[src/rtl/cpu_run_monitor.sv]
// Purpose: on-chip run monitor for the single-cycle CPU; counts cycles/retires, detects end sentinel or timeout, checks store checkpoints.
// Latency: status registered; done/timeout rise one clock after the deciding cycle, pass is a decode of registered state.
// Backpressure: none; passive tap of the datapath, never stalls the CPU.
module cpu_run_monitor #(
  parameter int                    MAX_CYCLES   = 20,
  parameter logic [31:0]           END_SENTINEL = 32'h0000_006F,
  parameter int                    NUM_CHK      = 2,
  parameter logic [NUM_CHK*32-1:0] CHK_ADDR     = {NUM_CHK{32'h0000_0020}},
  parameter logic [NUM_CHK*32-1:0] CHK_DATA     = {NUM_CHK{32'h000C_08EB}},
  parameter int                    CNT_W        = 32
) (
  input  logic               clk,
  input  logic               reset,
  input  logic               start,
  input  logic               clear,
  input  logic               instr_valid,
  input  logic [31:0]        pc,
  input  logic [31:0]        instr,
  input  logic               mem_write,
  input  logic [31:0]        dmem_addr,
  input  logic [31:0]        wdata,
  output logic               busy,
  output logic               done,
  output logic               timeout,
  output logic               pass,
  output logic [NUM_CHK-1:0] chk_pass,
  output logic               misalign,
  output logic [7:0]         misalign_cnt,
  output logic [31:0]        misalign_addr,
  output logic [31:0]        end_pc,
  output logic [CNT_W-1:0]   cycle_count,
  output logic [CNT_W-1:0]   instr_count
);

  typedef enum logic [1:0] {
    S_IDLE    = 2'd0,
    S_RUN     = 2'd1,
    S_DONE    = 2'd2,
    S_TIMEOUT = 2'd3
  } state_t;

  // Last RUN cycle index before the run is declared hung.
  localparam logic [CNT_W-1:0] LAST_CYC  = CNT_W'(MAX_CYCLES - 1);
  localparam logic [CNT_W-1:0] FINAL_CYC = CNT_W'(MAX_CYCLES);

  state_t state;
  logic   sentinel;
  logic   store_en;

  assign sentinel = instr_valid && (instr == END_SENTINEL);
  assign store_en = (state == S_RUN) && mem_write;

  // Run FSM with registered status flags, counters and sentinel PC capture.
  always_ff @(posedge clk or negedge reset) begin
    if (!reset) begin
      state       <= S_IDLE;
      busy        <= 1'b0;
      done        <= 1'b0;
      timeout     <= 1'b0;
      end_pc      <= '0;
      cycle_count <= '0;
      instr_count <= '0;
    end else if (clear) begin
      state       <= S_IDLE;
      busy        <= 1'b0;
      done        <= 1'b0;
      timeout     <= 1'b0;
      end_pc      <= '0;
      cycle_count <= '0;
      instr_count <= '0;
    end else begin
      case (state)
        S_IDLE: begin
          // A sentinel coinciding with start is not part of the run.
          if (start) begin
            state <= S_RUN;
            busy  <= 1'b1;
          end
        end
        S_RUN: begin
          cycle_count <= cycle_count + CNT_W'(1);
          if (instr_valid) instr_count <= instr_count + CNT_W'(1);
          // Sentinel takes priority over a timeout landing on the same cycle.
          if (sentinel) begin
            state  <= S_DONE;
            busy   <= 1'b0;
            done   <= 1'b1;
            end_pc <= pc;
          end else if (cycle_count == LAST_CYC) begin
            state       <= S_TIMEOUT;
            busy        <= 1'b0;
            timeout     <= 1'b1;
            cycle_count <= FINAL_CYC;
          end
        end
        default: begin
          // DONE and TIMEOUT hold until clear or reset.
          state <= state;
        end
      endcase
    end
  end

  // Store observation: sticky misalignment tracking and last-write-wins checkpoints.
  always_ff @(posedge clk or negedge reset) begin
    if (!reset) begin
      misalign      <= 1'b0;
      misalign_cnt  <= 8'd0;
      misalign_addr <= 32'd0;
      chk_pass      <= '0;
    end else if (clear) begin
      misalign      <= 1'b0;
      misalign_cnt  <= 8'd0;
      misalign_addr <= 32'd0;
      chk_pass      <= '0;
    end else if (store_en) begin
      if (dmem_addr[1:0] != 2'b00) begin
        misalign <= 1'b1;
        if (misalign_cnt != 8'hFF) misalign_cnt <= misalign_cnt + 8'd1;
        if (!misalign) misalign_addr <= dmem_addr;
      end else begin
        for (int i = 0; i < NUM_CHK; i++) begin
          if (dmem_addr[31:2] == CHK_ADDR[32*i+2 +: 30]) begin
            chk_pass[i] <= (wdata == CHK_DATA[32*i +: 32]);
          end
        end
      end
    end
  end

  // Overall verdict only meaningful once the sentinel has been reached.
  assign pass = done & (&chk_pass) & ~misalign;

endmodule

[config.mk]
export PLATFORM = ihp-sg13g2
export DESIGN_NAME = cpu_run_monitor
export DESIGN_NICKNAME = d
export VERILOG_FILES = /design/src/rtl/cpu_run_monitor.sv
export SDC_FILE = /design/constraint.sdc
export NUM_CORES = 1
export LEC_CHECK = 0
export ABC_AREA = 1
export ABC_CLOCK_PERIOD_IN_PS = 2500
export BUFFER_PORTS_ARGS = -buffer_cell sg13g2_buf_2
export CAP_MARGIN = 0
export CORE_MARGIN = 25
export CORE_UTILIZATION = 50
export DETAILED_ROUTE_END_ITERATION = 12
export PLACE_DENSITY = 0.81
export RECOVER_POWER = 25
export SYNTH_ARGS = -nofsm -noshare
export SYNTH_HDL_FRONTEND = slang
export SYNTH_SLANG_ARGS = --single-unit
[constraint.sdc]
create_clock -name clk -period 2.5 [get_ports clk]
set_input_delay 0.125 -clock clk [delete_from_list [all_inputs] [get_ports clk]]
set_output_delay 0.125 -clock clk [all_outputs]
set_load 0.02 [all_outputs]
[ihp-sg13g2_excerpts/config.mk]
# From ihp-sg13g2/config.mk (excerpt)
# The design's config.mk overrides what is set with ?=.
export DONT_USE_CELLS += \
sg13g2_lgcp_1 \
sg13g2_sighold \
sg13g2_slgcp_1 \
sg13g2_dfrbp_2
export CORE_MARGIN ?= 17.5
export PLACE_DENSITY ?= 0.65
export MIN_ROUTING_LAYER    ?= Metal2
export MAX_ROUTING_LAYER    ?= Metal5
[ihp-sg13g2_excerpts/tech.lef]
# From ihp-sg13g2/lef/sg13g2_tech.lef (excerpt)
LAYER Metal2
  TYPE ROUTING ;
  DIRECTION VERTICAL ;
  PITCH 0.48 ;
  WIDTH 0.20 ;
END Metal2
LAYER Metal3
  TYPE ROUTING ;
  DIRECTION HORIZONTAL ;
  PITCH 0.42 ;
  WIDTH 0.20 ;
END Metal3
LAYER Metal4
  TYPE ROUTING ;
  DIRECTION VERTICAL ;
  PITCH 0.48 ;
  WIDTH 0.20 ;
END Metal4
LAYER Metal5
  TYPE ROUTING ;
  DIRECTION HORIZONTAL ;
  PITCH 0.42 ;
  WIDTH 0.20 ;
END Metal5
# From ihp-sg13g2/lef/sg13g2_stdcell.lef (excerpt)
SITE CoreSite
  CLASS CORE ;
  SIZE 0.48 BY 3.78 ;
END CoreSite
[ihp-sg13g2_excerpts/setRC.tcl]
# From ihp-sg13g2/setRC.tcl (excerpt)
# Resistance in kohm and capacitance in pF, per um of wire. Final timing uses extracted values instead.
set_layer_rc -layer Metal2 -resistance 2.53519E-03 -capacitance 1.69121E-04
set_layer_rc -layer Metal3 -resistance 1.54329E-03 -capacitance 1.82832E-04
set_layer_rc -layer Metal4 -resistance 6.31424E-04 -capacitance 1.66454E-04
set_layer_rc -layer Metal5 -resistance 6.84051E-04 -capacitance 8.57431E-05
set_wire_rc -signal -resistance 2.07259E-03 -capacitance 1.73072E-04
set_wire_rc -clock -resistance 2.48603E-03 -capacitance 1.44812E-04
[ihp-sg13g2_excerpts/cells.lib]
/* Excerpt of the cell library that the flow read, with its values unchanged. It holds, for a
   selection of cell families, the type with the most instances after synthesis of run 1. It also
   covers part of the worst setup path after synthesis of run 1. Delay tables are given for some
   arcs of that path, cut to the rows and columns near its slews and loads. Everything else is left
   out. */
/* ihp-sg13g2/lib/sg13g2_stdcell_typ_1p20V_25C.lib */
library (sg13g2_stdcell_typ_1p20V_25C) {
  delay_model : table_lookup;
  capacitive_load_unit (1,pf);
  leakage_power_unit : "1pW";
  time_unit : "1ns";
  voltage_unit : "1V";
  nom_temperature : 25;
  nom_voltage : 1.2;
  operating_conditions (sg13g2_stdcell_typ_1p20V_25C) {
    process : 1;
    temperature : 25;
    voltage : 1.2;
  }
  lu_table_template (TIMING_DELAY_7x7ds1) {
    variable_1 : input_net_transition;
    variable_2 : total_output_net_capacitance;
  }
  cell (sg13g2_and2_1) {
    area : 9.072;
    pin (X) {
      direction : "output";
      function : "(A*B)";
      timing () {
        related_pin : "A";
        timing_sense : positive_unate;
        timing_type : combinational;
        cell_rise (TIMING_DELAY_7x7ds1) {
          index_1 ("0.0186, 0.0966, 0.174");
          index_2 ("0.001, 0.0234, 0.039");
          values ( \
            "0.0662975, 0.135082, 0.178785", \
            "0.0984872, 0.168245, 0.211872", \
            "0.119611, 0.190195, 0.234048" \
          );
        }
      }
    }
    pin (A) {
      direction : "input";
      capacitance : 0.00254256;
      rise_capacitance : 0.00254437;
      fall_capacitance : 0.00254074;
    }
    pin (B) {
      direction : "input";
      capacitance : 0.00253612;
      rise_capacitance : 0.0025895;
      fall_capacitance : 0.00248274;
    }
  }
  cell (sg13g2_dfrbpq_1) {
    area : 48.9888;
    cell_leakage_power : 510.516;
    pin (Q) {
      direction : "output";
      function : "IQ";
      timing () {
        related_pin : "CLK";
        timing_sense : non_unate;
        timing_type : rising_edge;
        cell_rise (TIMING_DELAY_7x7ds1) {
          index_1 ("0.0186, 0.0966");
          index_2 ("0.001, 0.0234, 0.039, 0.0648");
          values ( \
            "0.156312, 0.221556, 0.264872, 0.336742", \
            "0.193883, 0.259702, 0.303134, 0.374646" \
          );
        }
      }
    }
    pin (CLK) {
      direction : "input";
      capacitance : 0.00276968;
      rise_capacitance : 0.00296935;
      fall_capacitance : 0.00253673;
    }
    pin (D) {
      direction : "input";
      capacitance : 0.00141962;
      rise_capacitance : 0.00140953;
      fall_capacitance : 0.00142972;
    }
    pin (RESET_B) {
      direction : "input";
      capacitance : 0.00508666;
      rise_capacitance : 0.00509659;
      fall_capacitance : 0.00507838;
    }
    ff (IQ,IQN) {
      clear : "RESET_B'";
      clocked_on : "CLK";
      next_state : "D";
    }
  }
  cell (sg13g2_inv_1) {
    area : 5.4432;
    cell_leakage_power : 63.0032;
    pin (Y) {
      direction : "output";
      function : "!(A)";
    }
    pin (A) {
      direction : "input";
      capacitance : 0.00286745;
      rise_capacitance : 0.0029192;
      fall_capacitance : 0.00281571;
    }
  }
  cell (sg13g2_nand2_1) {
    area : 7.2576;
    cell_leakage_power : 81.2456;
    pin (Y) {
      direction : "output";
      function : "!(A*B)";
    }
    pin (A) {
      direction : "input";
      capacitance : 0.00288593;
      rise_capacitance : 0.00292764;
      fall_capacitance : 0.00284422;
    }
    pin (B) {
      direction : "input";
      capacitance : 0.00297812;
      rise_capacitance : 0.00309603;
      fall_capacitance : 0.0028602;
    }
  }
  cell (sg13g2_nand2_2) {
    area : 10.8864;
    pin (Y) {
      direction : "output";
      function : "!(A*B)";
      timing () {
        related_pin : "A";
        timing_sense : negative_unate;
        timing_type : combinational;
        cell_fall (TIMING_DELAY_7x7ds1) {
          index_1 ("0.0966, 0.174");
          index_2 ("0.001, 0.0468");
          values ( \
            "0.0486642, 0.169885", \
            "0.0604594, 0.205843" \
          );
        }
      }
    }
    pin (A) {
      direction : "input";
      capacitance : 0.00559162;
      rise_capacitance : 0.00568422;
      fall_capacitance : 0.00549903;
    }
    pin (B) {
      direction : "input";
      capacitance : 0.00571313;
      rise_capacitance : 0.00595231;
      fall_capacitance : 0.00547395;
    }
  }
  cell (sg13g2_nor2_1) {
    area : 7.2576;
    cell_leakage_power : 82.9235;
    pin (Y) {
      direction : "output";
      function : "!(A+B)";
    }
    pin (A) {
      direction : "input";
      capacitance : 0.00304068;
      rise_capacitance : 0.00301218;
      fall_capacitance : 0.00306918;
    }
    pin (B) {
      direction : "input";
      capacitance : 0.00291906;
      rise_capacitance : 0.00299277;
      fall_capacitance : 0.00284534;
    }
  }
  cell (sg13g2_nor2_2) {
    area : 10.8864;
    pin (Y) {
      direction : "output";
      function : "!(A+B)";
      timing () {
        related_pin : "B";
        timing_sense : negative_unate;
        timing_type : combinational;
        cell_rise (TIMING_DELAY_7x7ds1) {
          index_1 ("0.0186, 0.0966, 0.174");
          index_2 ("0.001, 0.0234, 0.039");
          values ( \
            "0.0310609, 0.0993172, 0.144975", \
            "0.0515849, 0.133242, 0.179925", \
            "0.062146, 0.161613, 0.212425" \
          );
        }
        cell_fall (TIMING_DELAY_7x7ds1) {
          index_1 ("0.0186, 0.0966");
          index_2 ("0.001, 0.0234");
          values ( \
            "0.0197571, 0.0476104", \
            "0.0386333, 0.0870498" \
          );
        }
      }
    }
    pin (A) {
      direction : "input";
      capacitance : 0.00580332;
      rise_capacitance : 0.0057576;
      fall_capacitance : 0.00584904;
    }
    pin (B) {
      direction : "input";
      capacitance : 0.00560432;
      rise_capacitance : 0.00575112;
      fall_capacitance : 0.00545751;
    }
  }
  cell (sg13g2_nor3_2) {
    area : 16.3296;
    pin (Y) {
      direction : "output";
      function : "!(A+B+C)";
      timing () {
        related_pin : "C";
        timing_sense : negative_unate;
        timing_type : combinational;
        cell_rise (TIMING_DELAY_7x7ds1) {
          index_1 ("0.0186, 0.0966, 0.174");
          index_2 ("0.001, 0.0468");
          values ( \
            "0.0462979, 0.253526", \
            "0.0695274, 0.282839", \
            "0.0837911, 0.313448" \
          );
        }
      }
    }
    pin (A) {
      direction : "input";
      capacitance : 0.00575969;
      rise_capacitance : 0.00569391;
      fall_capacitance : 0.00582547;
    }
    pin (B) {
      direction : "input";
      capacitance : 0.0057518;
      rise_capacitance : 0.00575015;
      fall_capacitance : 0.00575344;
    }
    pin (C) {
      direction : "input";
      capacitance : 0.00557185;
      rise_capacitance : 0.00574315;
      fall_capacitance : 0.00540054;
    }
  }
}
# == The excerpt's cells in the synthesized netlist of run 1 ==
# synth_cell_usage
lib_cell,n,area_um2
dfrbpq_1,143,7005.4
inv_1,142,772.9
nand2_1,119,863.7
nor2_1,77,558.8
nor3_2,7,114.3
and2_1,5,45.4
nor2_2,4,43.5
nand2_2,3,32.7
other types (18),276,2634.5
all cells,776,12071.2

# == Cell delays on the worst setup path before layout of run 1 ==
# No wires, ideal clock.
# synth_launch
path_type,register to register
launch_clk_at_ns,0.0000
# synth_path_arcs
lib_cell,arc,edge_in_out,in_slew_ns,load_cap_pF,arc_delay_ns
dfrbpq_1,CLK->Q,rise->rise,0.0000,0.0341,0.2420
nand2_2,A->Y,rise->fall,0.1458,0.0163,0.1019
nor3_2,C->Y,fall->rise,0.0798,0.0117,0.1140
nand4_1,A->Y,rise->fall,0.1164,0.0111,0.1733
nor3_2,C->Y,fall->rise,0.1652,0.0118,0.1361
nand4_1,A->Y,rise->fall,0.1288,0.0111,0.1774
nor3_2,C->Y,fall->rise,0.1670,0.0118,0.1365
nand4_1,A->Y,rise->fall,0.1290,0.0111,0.1774
nor3_2,C->Y,fall->rise,0.1670,0.0172,0.1630
and2_1,A->X,rise->rise,0.1591,0.0087,0.1398
nor2_2,B->Y,rise->fall,0.0525,0.0055,0.0353
nor2_2,B->Y,fall->rise,0.0414,0.0014,0.0384
# synth_path_end
arrival_ns,1.6351
t_required_ns,2.3815
path_slack_ns,0.7464

==> reports/results.md, run 1 <==
| Group | Item | Reported |
|:---|:---|:---|
| synthesis | Number of distinct library cells after synthesis | 26 |
| power and ir drop | Power Dens Cells | 381 nW/um2 |
| sta | Achievable frequency | 0.491 GHz |
| route | Via count | 7063 |
| route | Antenna Nets Post-Route | 0 |
| place | Worst-case setup slack after placement | 0.486 ns |
| cts | Maximum clock path buffer count | 3 |
| cts | Clock tree from TritonCTS | done |
| synthesis | Syn nets | 910 |
| sta | RSZ-0062 raised after global routing | false |
| status | Run status | complete, but fails checks |
| route | Average wire per standard cell | 29.9 um |
| synthesis | List of most frequent post-synthesis cells | 143 x dfrbpq_1, 142 x inv_1, 119 x nand2_1 |
| synthesis | Netlist area before placement | 12100 um2 |
| finish | Summed area of non-filler cells in the final layout | 17400 um2 |
| sta | Worst-case headroom to the max-slew limit | 89.4% |
| finish | Final nets | 1331 |
| power and ir drop | Total Power Consumption | 0.00663 W |
| die | IO Count | 277 |
| route | DR vias/cell | 5.84 |
| setup path | Bufs and invs on worst path | 2 |
| sta | Setup violation total in the final timing report | 0 |
| synthesis | Yosys synthesis warning count | 1 |
| sta | Final count of pins violating max slew | 0 |
| setup path | Launch instance of the worst register-to-register path | state[1] |
| min path | Origin of the worst min-delay path | wdata[3] |
| run | Maximum capacitance violations | 0 |
| synthesis | Cell type with the largest total area after synthesis | dfrbpq_1 |
| place | HPWL reported at the end of detailed placement | 26000 um |
| global routing | First-pass GRT wire length | 52700 um |
| route | First-pass iteration count of the detailed router | 4 |
| cts | Number of gates resized after CTS | 0 |
| finish | Area growth syn-to-layout | 44.3% |
| synthesis | Cells after Synth | 776 |
| min path | Endpoint of the worst hold path | chk_pass[0] |
| global routing | Initial antenna violation count | 0 |
| setup path | Slowest cell on the critical path | nand4_1 |
| cts | Worst-Skew Late Latency | 0.37 ns |
| die | Number of well taps | 0 |
| sta | Share of the clock period used by the worst path | 81.5% |
| setup path | Worst Setup Path Type | flip-flop to flip-flop |
| sta | Setup TNS after final layout | 0 ns |
| sta | Worst Clk Skew | 0.00781 ns |
| die | Area enclosed by the die boundary | 42200 um2 |
| synthesis | Number of storage elements in the synthesis netlist | 143 |
| global routing | Global-route total usage across every layer | 11.2% |
| status | Failing checks | max-fanout violations |
| synthesis | Area share of the largest cell type after synthesis | 58.0% |
| sta | Post-layout worst setup margin | 0.462 ns |
| synthesis | Post-Syn Area per Cell | 15.6 um2 |
| global routing | Vias in the first global route | 7012 |
| place | Number of cells after detailed placement | 1082 |
| sta | Pins over their fanout limit | 1 |
| setup path | Data required time at the worst endpoint | 2.75 ns |
| die | Die height | 205 um |
| cts | Clock edge transition at the registers on the reported setup and hold paths | 0.03 ns |
| setup path | Sequence of cells on the critical path | inv_2 > nand2_2 > inv_1 > nand4_1 > nor3_2 > nand4_1 > nor3_2 > nand4_1 > nor3_2 > and2_1 > nor2_2 > nor2_2 |
| setup path | Critical-path maximum fanout | 8 |
| setup path | Delay of the slowest cell on the worst path | 0.24 ns |
| setup path | WP data arrival | 2.29 ns |
| finish | Final std cells w/o fill | 1210 |
| route | Length of routed wiring on Metal2 | 19900 um |
| min path | Type of the worst min-delay path | input port to flip-flop |
| place | RePlAce Congestion | 0.601 |
| synthesis | Share of the yosys chip area belonging to registers | 58.0% |
| place | Dpl cell area | 14800 um2 |
| finish | Number of diodes added for antenna fixing | 0 |
| setup path | Register-to-register setup slack | 0.46 ns |
| synthesis | Most frequently used cell type in the post-synthesis netlist | dfrbpq_1 |
| synthesis | Top flip-flop cell by instance count after synthesis | dfrbpq_1 |
| setup path | Worst reg2reg endpoint | cycle_count[20] |
| route | Post-Route WL | 36200 um |
| die | Floorplan row count | 40 |
| sta | Actual transition at the worst max-transition pin | 0.267 ns |
| sta | Final number of hold-violating endpoints | 0 |
| finish | Count of filler cells inserted in the layout | 969 |
| cts | Number of buffers created by CTS | 49 |
| route | Drt first-iter violations | 427 |
| power and ir drop | Leakage power summed over all cells | 523 nW |
| place | Number of I/O port buffers | 276 |
| setup path | Family of cells with the greatest summed delay on the critical path | simple AND/OR/NAND/NOR gates |
| die | Core region area | 23400 um2 |
| global routing | Total grt overflow | 0 |
| route | Metal3 routed WL | 14800 um |
| die | Initial cell density of the core | 51.7% |
| synthesis | Cell types with the largest area share after synthesis | dfrbpq_1 58%, nand2_1 7.2%, inv_1 6.4%, o21ai_1 5.7%, nor2_1 4.6% |
| cts | Cell at the root of the clock tree | buf_8 |
| setup path | Worst reg2reg path depth | 12 |
| setup path | Critical path capture point type | flip-flop |
| global routing | Pin count of the biggest net entering global routing | 17 |
| sta | Min Tclk post-route | 2.04 ns |
| cts | # H-tree levels | 5 |
| power and ir drop | Worst-case vdd ir drop | 0.0107 V |
| setup path | Kind of start point of the critical path | flip-flop |
| route | Wire length on Metal4 | 1570 um |
| cts | Count of clock tree sinks | 143 |
| route | DRC Markers | 0 |
| min path | Number of instances on the worst hold path | 4 |
| finish | Fraction of layout cells with a size suffix above 1 | 28.2% |
| die | Die X | 205 um |
==> stage by stage <==
| stage | util (%) | hold WS [ns] |
|---|---|---|
| 2_1_floorplan | - | 0.222 |
| 3_3_place_gp | 63.3 | 0.277 |
| 3_5_place_dp | 63.3 | 0.281 |
| 4_1_cts | 74.6 | 0.0169 |
| 5_1_grt | 74.6 | 0.0359 |
| 6_report | 74.6 | 0.0406 |
==> flip-flops by register name, indices dropped and copies added, names as in the netlist <==
register	count
busy	1
misalign	1
cycle_count	32
done	1
misalign_addr	32
misalign_cnt	8
instr_count	32
end_pc	32
state	2
timeout	1
chk_pass	1
==> where the power goes <==
group,switching [W],internal [W]
Clock,0.000849,0.00191
Sequential,0.0000474,0.00325
Combinational,0.000338,0.000232
Total,0.00123,0.00540
==> area by class of cell <==
| class | instances | area (um2) | share of cell area [%] |
|---|---|---|---|
| clock buffer | 49 | 1500 | 8.63 |
| clock inverter | 15 | 81.6 | 0.469 |
| inverter | 143 | 780 | 4.48 |
| multi-input combinational | 465 | 4100 | 23.6 |
| sequential | 143 | 7010 | 40.2 |
| timing repair buffer | 395 | 3950 | 22.7 |
==> layout by cell type (no fill, tap or decap), types with 2 or more instances in the layout <==
cell | synthesis | layout
mux2_1 | 2 | 2
nor3_2 | 7 | 7
a221oi_1 | 4 | 4
buf_16 | 0 | 16
nand4_1 | 27 | 27
nand2b_1 | 4 | 4
a21oi_1 | 18 | 18
nand2_2 | 3 | 3
o21ai_1 | 76 | 76
dlygate4sd3_1 | 0 | 64
inv_1 | 142 | 157
nor4_1 | 26 | 26
and2_1 | 5 | 5
nor2b_1 | 11 | 11
dfrbpq_1 | 143 | 143
buf_8 | 0 | 33
nor2_1 | 77 | 77
buf_2 | 0 | 276
and3_1 | 7 | 7
buf_1 | 25 | 55
nand3_1 | 10 | 10
nor2_2 | 4 | 4
nor3_1 | 60 | 60
nand2_1 | 119 | 119
==> cell families (layout without fill, tap and decap cells) <==
kind of cell	count (synthesis)	after routing	synth area share, %
simple gates	364	364	26.0
flops	143	143	58.0
buf+inv	168	602	7.97
mux	2	2	0.301
compound gates	99	99	7.65
==> worst reg2reg max path, delay by kind of cell, from the launching register on <==
family | cells | stage delay, ns
simple gates | 10 | 1.53
buf+inv | 2 | 0.21
flops | 1 | 0.18
==> routing by layer <==
metal	vias up	GRT usage [%]	part of all wire [%]
Metal2	3335	29.6	55
Metal4	2	0.377	4.3
Metal5	-	0	0.019
Metal3	235	16.4	41
Metal1	3491	-	-
==> how the worst max path moves through the flow <==
stage / slack, ns / cells past startpoint / start / end
CTS: 0.47 / 12 / state[1] / cycle_count[20]
detailed placement: 0.49 / 12 / state[1] / cycle_count[20]
finish: 0.46 / 12 / state[1] / cycle_count[20]
global route: 0.23 / 12 / state[1] / cycle_count[20]
floorplan: 0.75 / 11 / cycle_count[0] / cycle_count[20]
global placement: 0.61 / 12 / state[1] / cycle_count[20]
==> timing repair <==
item / in CTS / in global routing
hold buffers: 64 / 0
setup buffers: 0 / 0
endpoints found under the hold margin: 64 / 0
endpoints found under the setup margin: 0 / 0
(Power assumes the default switching activity.)
==> run 2, diff against run 1 <==
ABC_CLOCK_PERIOD_IN_PS = 2100   (was 2500)
clock period = 2.1 ns   (was 2.5 ns; I/O delays follow)
==> reports/results.md, run 2 (synthesized netlist as in run 1, its figures left out) <==
| Group | Item | Reported | Change |
|:---|:---|:---|:---|
| status | Run status | complete, but fails checks |  |
| status | Failing checks | max-fanout violations |  |
| sta | Post-layout worst setup margin | 0.0759 ns | -0.386 ns |
| global routing | Total grt overflow | 0 | unchanged |
| global routing | Metal3 usage in global routing | 16.3% | -0.033 points |
| route | First-pass iteration count of the detailed router | 5 | +1 |
| route | DRC Markers | 0 | unchanged |
| setup path | Data required time at the worst endpoint | 2.35 ns | -0.40 ns |
| setup path | Critical-path maximum fanout | 5 | -3 |
| cts | Maximum clock path buffer count | 3 | unchanged |
| global routing | Global-route total usage across every layer | 11.5% | +0.30 points |
| cts | Cell at the root of the clock tree | buf_8 |  |
| setup path | Worst Setup Path Type | flip-flop to flip-flop |  |
| die | Initial cell density of the core | 51.7% | unchanged |
| global routing | Pin count of the biggest net entering global routing | 17 | unchanged |
| setup path | Crit-path most repeated cell | nor3_2 |  |
| min path | Number of instances on the worst hold path | 4 | unchanged |
| place | Number of cells after detailed placement | 1081 | -0.092% |
| finish | Most common cell after layout, fill and taps aside | buf_2 |  |
| sta | Worst Clk Skew | 0.00948 ns | +0.00166 ns |
| cts | Clock edge transition at the registers on the reported setup and hold paths | 0.03 ns | about the same |
| place | Number of I/O port buffers | 276 | unchanged |
| min path | Endpoint of the worst hold path | chk_pass[0] |  |
| die | Number of well taps | 0 | unchanged |
| cts | Worst-Skew Late Latency | 0.37 ns | about the same |
| power and ir drop | Proportion of power drawn by flip-flops and latches | 49.6% | about the same |
| route | Average wire per standard cell | 30.6 um | +2.1% |
| global routing | Vias in the first global route | 7091 | +1.1% |
| die | Floorplan row count | 40 | unchanged |
| route | Drt first-iter violations | 493 | +15% |
| global routing | First-pass GRT wire length | 54100 um | +2.6% |
| setup path | Critical path capture point type | flip-flop |  |
| setup path | Register-to-register setup slack | 0.08 ns | -0.39 ns |
| power and ir drop | Worst-case vdd ir drop | 0.00567 V | -47% |
| cts | Clock tree from TritonCTS | done |  |
| die | Core region area | 23400 um2 | unchanged |
| power and ir drop | Power dissipated by switching net loads | 0.00150 W | +21% |
| setup path | WP data arrival | 2.27 ns | -0.02 ns |
| sta | Setup violation total in the final timing report | 0 | unchanged |
| die | Die X | 205 um | unchanged |
| finish | Fraction of layout cells with a size suffix above 1 | 21.5% | -6.7 points |
| finish | Count of filler cells inserted in the layout | 1009 | +4.1% |
| sta | Pins over their fanout limit | 1 | unchanged |
| setup path | Delay of the slowest cell on the worst path | 0.24 ns | about the same |
| sta | Final count of pins violating max slew | 0 | unchanged |
| route | Post-Route WL | 37300 um | +3.0% |
| cts | # H-tree levels | 5 | unchanged |
| power and ir drop | Share of total power consumed by net switching | 18.9% | +0.32 points |
| power and ir drop | Share of total power in the clock network | 41.8% | about the same |
| setup path | Worst reg2reg path depth | 11 | -1 |
| global routing | Most used routing layer | Metal2 |  |
| setup path | Kind of start point of the critical path | flip-flop |  |
| place | Worst-case setup slack after placement | 0.156 ns | -0.330 ns |
| global routing | GRT Metal2 Usage | 31.0% | +1.3 points |
| sta | Share of the clock period used by the worst path | 96.4% | +15 points |
| cts | Number of buffers created by CTS | 49 | unchanged |
| finish | Area growth syn-to-layout | 44.1% |  |
| power and ir drop | Internal Pwr Total | 0.00642 W | +19% |
| min path | Type of the worst min-delay path | input port to flip-flop |  |
| power and ir drop | Power Dens Cells | 455 nW/um2 | +20% |
| place | HPWL reported at the end of detailed placement | 26100 um | +0.39% |
| power and ir drop | Combinational fraction of design power | 8.5% | about the same |
| route | Metal3 routed WL | 15100 um | +2.4% |
| sta | Worst-case headroom to the max-slew limit | 85.0% | -4.3 points |
| sta | Achievable frequency | 0.494 GHz | +0.68% |
| setup path | Slowest cell on the critical path | nand4_1 |  |
| setup path | Worst reg2reg endpoint | cycle_count[20] |  |
| die | Area enclosed by the die boundary | 42200 um2 | unchanged |
| route | Wire length on Metal4 | 1900 um | +22% |
| place | RePlAce Congestion | 0.592 | -1.6% |
| finish | Number of diodes added for antenna fixing | 0 | unchanged |
| setup path | Launch instance of the worst register-to-register path | cycle_count[0] |  |
| route | Antenna Nets Post-Route | 0 | unchanged |
| global routing | Metal4 GRT Util | 0.450% | +0.073 points |
| die | Die height | 205 um | unchanged |
| cts | Count of clock tree sinks | 143 | unchanged |
| sta | Final number of hold-violating endpoints | 0 | unchanged |
| finish | Final std cells w/o fill | 1221 | +0.91% |
| min path | Origin of the worst min-delay path | wdata[3] |  |
| route | DR vias/cell | 5.94 | +1.8% |
| finish | Most frequent cells in the layout | 194 x buf_2, 157 x inv_1, 145 x buf_1 |  |
| route | Via count | 7255 | +2.7% |
| sta | Actual transition at the worst max-transition pin | 0.375 ns | +0.109 ns |
| die | IO Count | 277 | unchanged |
| setup path | Sequence of cells on the critical path | nand2_2 > nor3_2 > nand4_1 > nor3_2 > nand4_1 > nor3_2 > nand4_1 > nor3_2 > and2_1 > nor2_2 > nor2_2 |  |
| sta | Min Tclk post-route | 2.02 ns | -0.0137 ns |
| sta | Setup TNS after final layout | 0 ns | unchanged |
| run | Maximum capacitance violations | 0 | unchanged |
| finish | Final nets | 1342 | +0.83% |
| route | Length of routed wiring on Metal2 | 20300 um | +2.0% |
| power and ir drop | Leakage power summed over all cells | 516 nW | -1.4% |
| global routing | Initial antenna violation count | 0 | unchanged |
[run 2: power groups by stage]
stage | logic (W) | registers, W | clock network [W]
floorplan | 0.000212 | 0.00401 | 0
global placement | 0.000582 | 0.00395 | 0
detailed placement | 0.000589 | 0.00395 | 0
CTS | 0.000674 | 0.00392 | 0.00328
global route | 0.000737 | 0.00394 | 0.00345
finish | 0.000676 | 0.00393 | 0.00331
[run 2: worst max path at each step]
stage / from / end / slack [ns]
2_1_floorplan: cycle_count[0] / cycle_count[20] / 0.35
3_3_place_gp: cycle_count[0] / cycle_count[20] / 0.26
3_5_place_dp: cycle_count[0] / cycle_count[20] / 0.16
4_1_cts: cycle_count[0] / cycle_count[20] / 0.11
5_1_grt: cycle_count[0] / cycle_count[20] / -0.05
6_report: cycle_count[0] / cycle_count[20] / 0.08
[run 2: timing repair]
action,4_1_cts,5_1_grt
hold buffers,66,0
setup endpoints to repair,0,7
endpoints found under the hold margin,68,0
gates resized for setup,0,2
setup buffers,0,10
[run 2: final cells by class]
| type | count | area, um2 | area share, % |
|---|---|---|---|
| clock inverters | 15 | 81.6 | 0.470 |
| clock buffers | 49 | 1500 | 8.65 |
| repair buffers | 406 | 3900 | 22.5 |
| inverters | 143 | 780 | 4.49 |
| multi-input cells | 465 | 4110 | 23.6 |
| flip-flops and latches | 143 | 7010 | 40.3 |
[run 2: per-stage QoR]
stage          hold slack (ns)  utilization [%]  total power [W]  instance area [um2]
2_1_floorplan            0.202                -          0.00422                12100
3_3_place_gp             0.277             63.3          0.00453                14800
3_5_place_dp             0.280             63.3          0.00454                14800
4_1_cts                0.00211             74.7          0.00788                17500
5_1_grt                 0.0194             74.4          0.00812                17400
6_report                0.0217             74.4          0.00792                17400
[run 2: worst max-delay path: cells and delay by family (launching register included)]
kind	cells	cell delay [ns]
AND/OR/NAND/NOR	11	1.69
flip-flops	1	0.21
[run 2: metal layers]
layer	share of wire, %	up-vias
Metal1	-	3514
Metal2	54	3452
Metal3	41	285
Metal4	5.1	4
Metal5	0.021	-
==> run 3, diff against run 2 <==
BUFFER_PORTS_ARGS = default   (was -buffer_cell sg13g2_buf_2)
CAP_MARGIN = 20   (was 0)
DONT_BUFFER_PORTS = 1   (was default)
PLACE_DENSITY = 0.67   (was 0.81)
SKIP_LAST_GASP = 1   (was default)
==> reports/results.md, run 3 (synthesized netlist as in run 1, its figures left out) <==
| Group | Item | Reported | Change |
|:---|:---|:---|:---|
| die | Area enclosed by the die boundary | 42200 um2 | unchanged |
| sta | Actual transition at the worst max-transition pin | 1.46 ns | +1.08 ns |
| setup path | Critical-path maximum fanout | 5 | unchanged |
| route | Length of routed wiring on Metal2 | 16700 um | -18% |
| finish | Most common cell after layout, fill and taps aside | inv_1 |  |
| global routing | Pin count of the biggest net entering global routing | 144 | +127 |
| cts | Cell at the root of the clock tree | buf_8 |  |
| die | IO Count | 277 | unchanged |
| status | Run status | complete, but fails checks |  |
| route | Via count | 6131 | -15% |
| setup path | Critical path capture point type | flip-flop |  |
| sta | Worst Clk Skew | 0.00783 ns | -0.00165 ns |
| cts | # H-tree levels | 5 | unchanged |
| route | Wire length on Metal4 | 883 um | -54% |
| finish | Final std cells w/o fill | 946 | -23% |
| die | Number of well taps | 0 | unchanged |
| die | Floorplan row count | 40 | unchanged |
| finish | Number of diodes added for antenna fixing | 0 | unchanged |
| die | Initial cell density of the core | 51.7% | unchanged |
| cts | Worst-Skew Late Latency | 0.37 ns | about the same |
| finish | Summed area of non-filler cells in the final layout | 15200 um2 | -13% |
| sta | Min Tclk post-route | 1.92 ns | -0.0992 ns |
| place | HPWL reported at the end of detailed placement | 23200 um | -11% |
| global routing | First-pass GRT wire length | 46700 um | -14% |
| place | Number of cells after detailed placement | 785 | -27% |
| route | Metal3 routed WL | 15500 um | +2.1% |
| place | Worst-case setup slack after placement | 0.0896 ns | -0.0667 ns |
| sta | Setup violation total in the final timing report | 0 | unchanged |
| finish | Final nets | 1067 | -20% |
| route | DRC Markers | 0 | unchanged |
| setup path | Worst Setup Path Type | flip-flop to flip-flop |  |
| die | Core region area | 23400 um2 | unchanged |
| sta | Share of the clock period used by the worst path | 91.7% | -4.7 points |
| place | RePlAce Congestion | 0.663 | +12% |
| place | Dpl cell area | 12100 um2 | -18% |
| global routing | Vias in the first global route | 5977 | -16% |
| sta | Setup TNS after final layout | 0 ns | unchanged |
| route | DR vias/cell | 6.48 | +9.1% |
| global routing | Initial antenna violation count | 0 | unchanged |
| route | First-pass iteration count of the detailed router | 5 | unchanged |
| status | Failing checks | negative hold slack, max-capacitance violations, max-fanout violations |  |
| cts | Clock tree from TritonCTS | done |  |
| sta | Pins over their fanout limit | 4 | +3 |
| sta | RSZ-0062 raised after global routing | true |  |
| setup path | Worst reg2reg path depth | 11 | unchanged |
| route | Post-Route WL | 33000 um | -11% |
| min path | Type of the worst min-delay path | input port to flip-flop |  |
| setup path | Kind of start point of the critical path | flip-flop |  |
| place | Number of I/O port buffers | 0 | -100% |
| min path | Number of instances on the worst hold path | 4 | unchanged |
| global routing | Total grt overflow | 0 | unchanged |
| sta | Final number of hold-violating endpoints | 1 | +1 |
| die | Die X | 205 um | unchanged |
| power and ir drop | Power Dens Cells | 510 nW/um2 | +12% |
| setup path | Data required time at the worst endpoint | 2.35 ns | about the same |
| cts | Number of buffers created by CTS | 49 | unchanged |
| finish | Most frequent cells in the layout | 156 x inv_1, 142 x dfrbpq_1, 119 x nand2_1 |  |
| cts | Maximum clock path buffer count | 3 | unchanged |
| sta | WHS | -0.0121 ns | -0.0338 ns |
| finish | Area growth syn-to-layout | 25.5% |  |
| route | Antenna Nets Post-Route | 0 | unchanged |
| die | Die height | 205 um | unchanged |
| power and ir drop | Leakage power summed over all cells | 631 nW | +22% |
| setup path | WP data arrival | 2.17 ns | -0.10 ns |
| route | Drt first-iter violations | 315 | -36% |
| cts | Clock edge transition at the registers on the reported setup and hold paths | 0.02 ns | about the same |
| global routing | Global-route total usage across every layer | 9.90% | -1.6 points |
| power and ir drop | Worst-case vdd ir drop | 0.00504 V | -11% |
| cts | Count of clock tree sinks | 143 | unchanged |
| sta | Post-layout worst setup margin | 0.175 ns | +0.0992 ns |
| run | Maximum capacitance violations | 1 | +1 |
| finish | Fraction of layout cells with a size suffix above 1 | 7.61% | -14 points |
| sta | Achievable frequency | 0.520 GHz | +5.2% |
| sta | Worst-case headroom to the max-slew limit | 41.8% | -43 points |
| sta | Final count of pins violating max slew | 0 | unchanged |
| route | Average wire per standard cell | 34.9 um | +14% |
-- run 3: cell types whose count changed in the layout (fill, tap and decap cells not counted) --
| cell | previous run | this run |
|---|---|---|
| inv_1 | 157 | 156 |
| nor2_1 | 77 | 76 |
| a21oi_2 | 0 | 1 |
| inv_2 | 1 | 2 |
| dlygate4sd3_1 | 66 | 73 |
| a21oi_1 | 18 | 17 |
| nor2_2 | 4 | 5 |
| buf_1 | 145 | 56 |
| buf_16 | 16 | 17 |
| buf_2 | 194 | 0 |
-- run 3: final timing paths --
| kind | slack, ns | startpoint | to |
|---|---|---|---|
| worst max-delay path | 0.18 | cycle_count[1] | cycle_count[20] |
| worst min-delay path | -0.01 | mem_write | misalign_cnt[7] |
| worst max register to register | 0.18 | cycle_count[1] | cycle_count[20] |
| worst min register to register | 0.31 | state[0] | state[0] |
| max in group asynchronous | 0.80 | reset | instr_count[15] |
| min in group asynchronous | 0.67 | reset | misalign_addr[23] |
-- run 3: report_power, final --
group	total (W)	internal (W)	switching, W
Clock	0.00327	0.00228	0.000989
Combinational	0.000473	0.000175	0.000298
Sequential	0.00399	0.00387	0.000120
-- run 3: repair_timing --
item | 4_1_cts | 5_1_grt
endpoints found under the hold margin | 239 | 82
gates resized for setup | 0 | 5
hold buffers | 71 | 4
setup buffers | 0 | 13
setup endpoints to repair | 0 | 12
-- run 3: stage by stage --
| stage | hold slack [ns] | total power (W) | utilization (%) |
|---|---|---|---|
| 2_1_floorplan | 0.202 | 0.00422 | - |
| 3_3_place_gp | 0.197 | 0.00434 | 52.0 |
| 3_5_place_dp | 0.195 | 0.00435 | 52.0 |
| 4_1_cts | -0.111 | 0.00769 | 63.7 |
| 5_1_grt | 0.00814 | 0.00795 | 64.8 |
| 6_report | -0.0121 | 0.00773 | 64.8 |
-- run 3: routing by layer --
layer | share of wire (%) | global-route usage, % | vias up
Metal1 | - | - | 2968
Metal2 | 51 | 24.2 | 2939
Metal3 | 47 | 16.2 | 224
Metal4 | 2.7 | 0.0523 | 0
Metal5 | 0 | 0 | -
-- run 3: critical path, stage by stage (launching register included) --
cell and delay (ns):
dfrbpq_1 0.19, nand2_2 0.10, nor3_2 0.15, nand4_1 0.23, nor3_2 0.16, nand4_1 0.21, nor3_2 0.14, nand4_1 0.18
nor3_2 0.20, and2_1 0.16, nor2_2 0.04, nor2_2 0.05
-- run 3: final cells by class --
class / instances / area (um2)
Clock inverter: 15 / 81.6
Fill cell: 1094 / 8220
Sequential cell: 143 / 7010
Timing Repair Buffer: 131 / 1660
Inverter: 143 / 782
Multi-Input combinational cell: 465 / 4120
Clock buffer: 49 / 1500
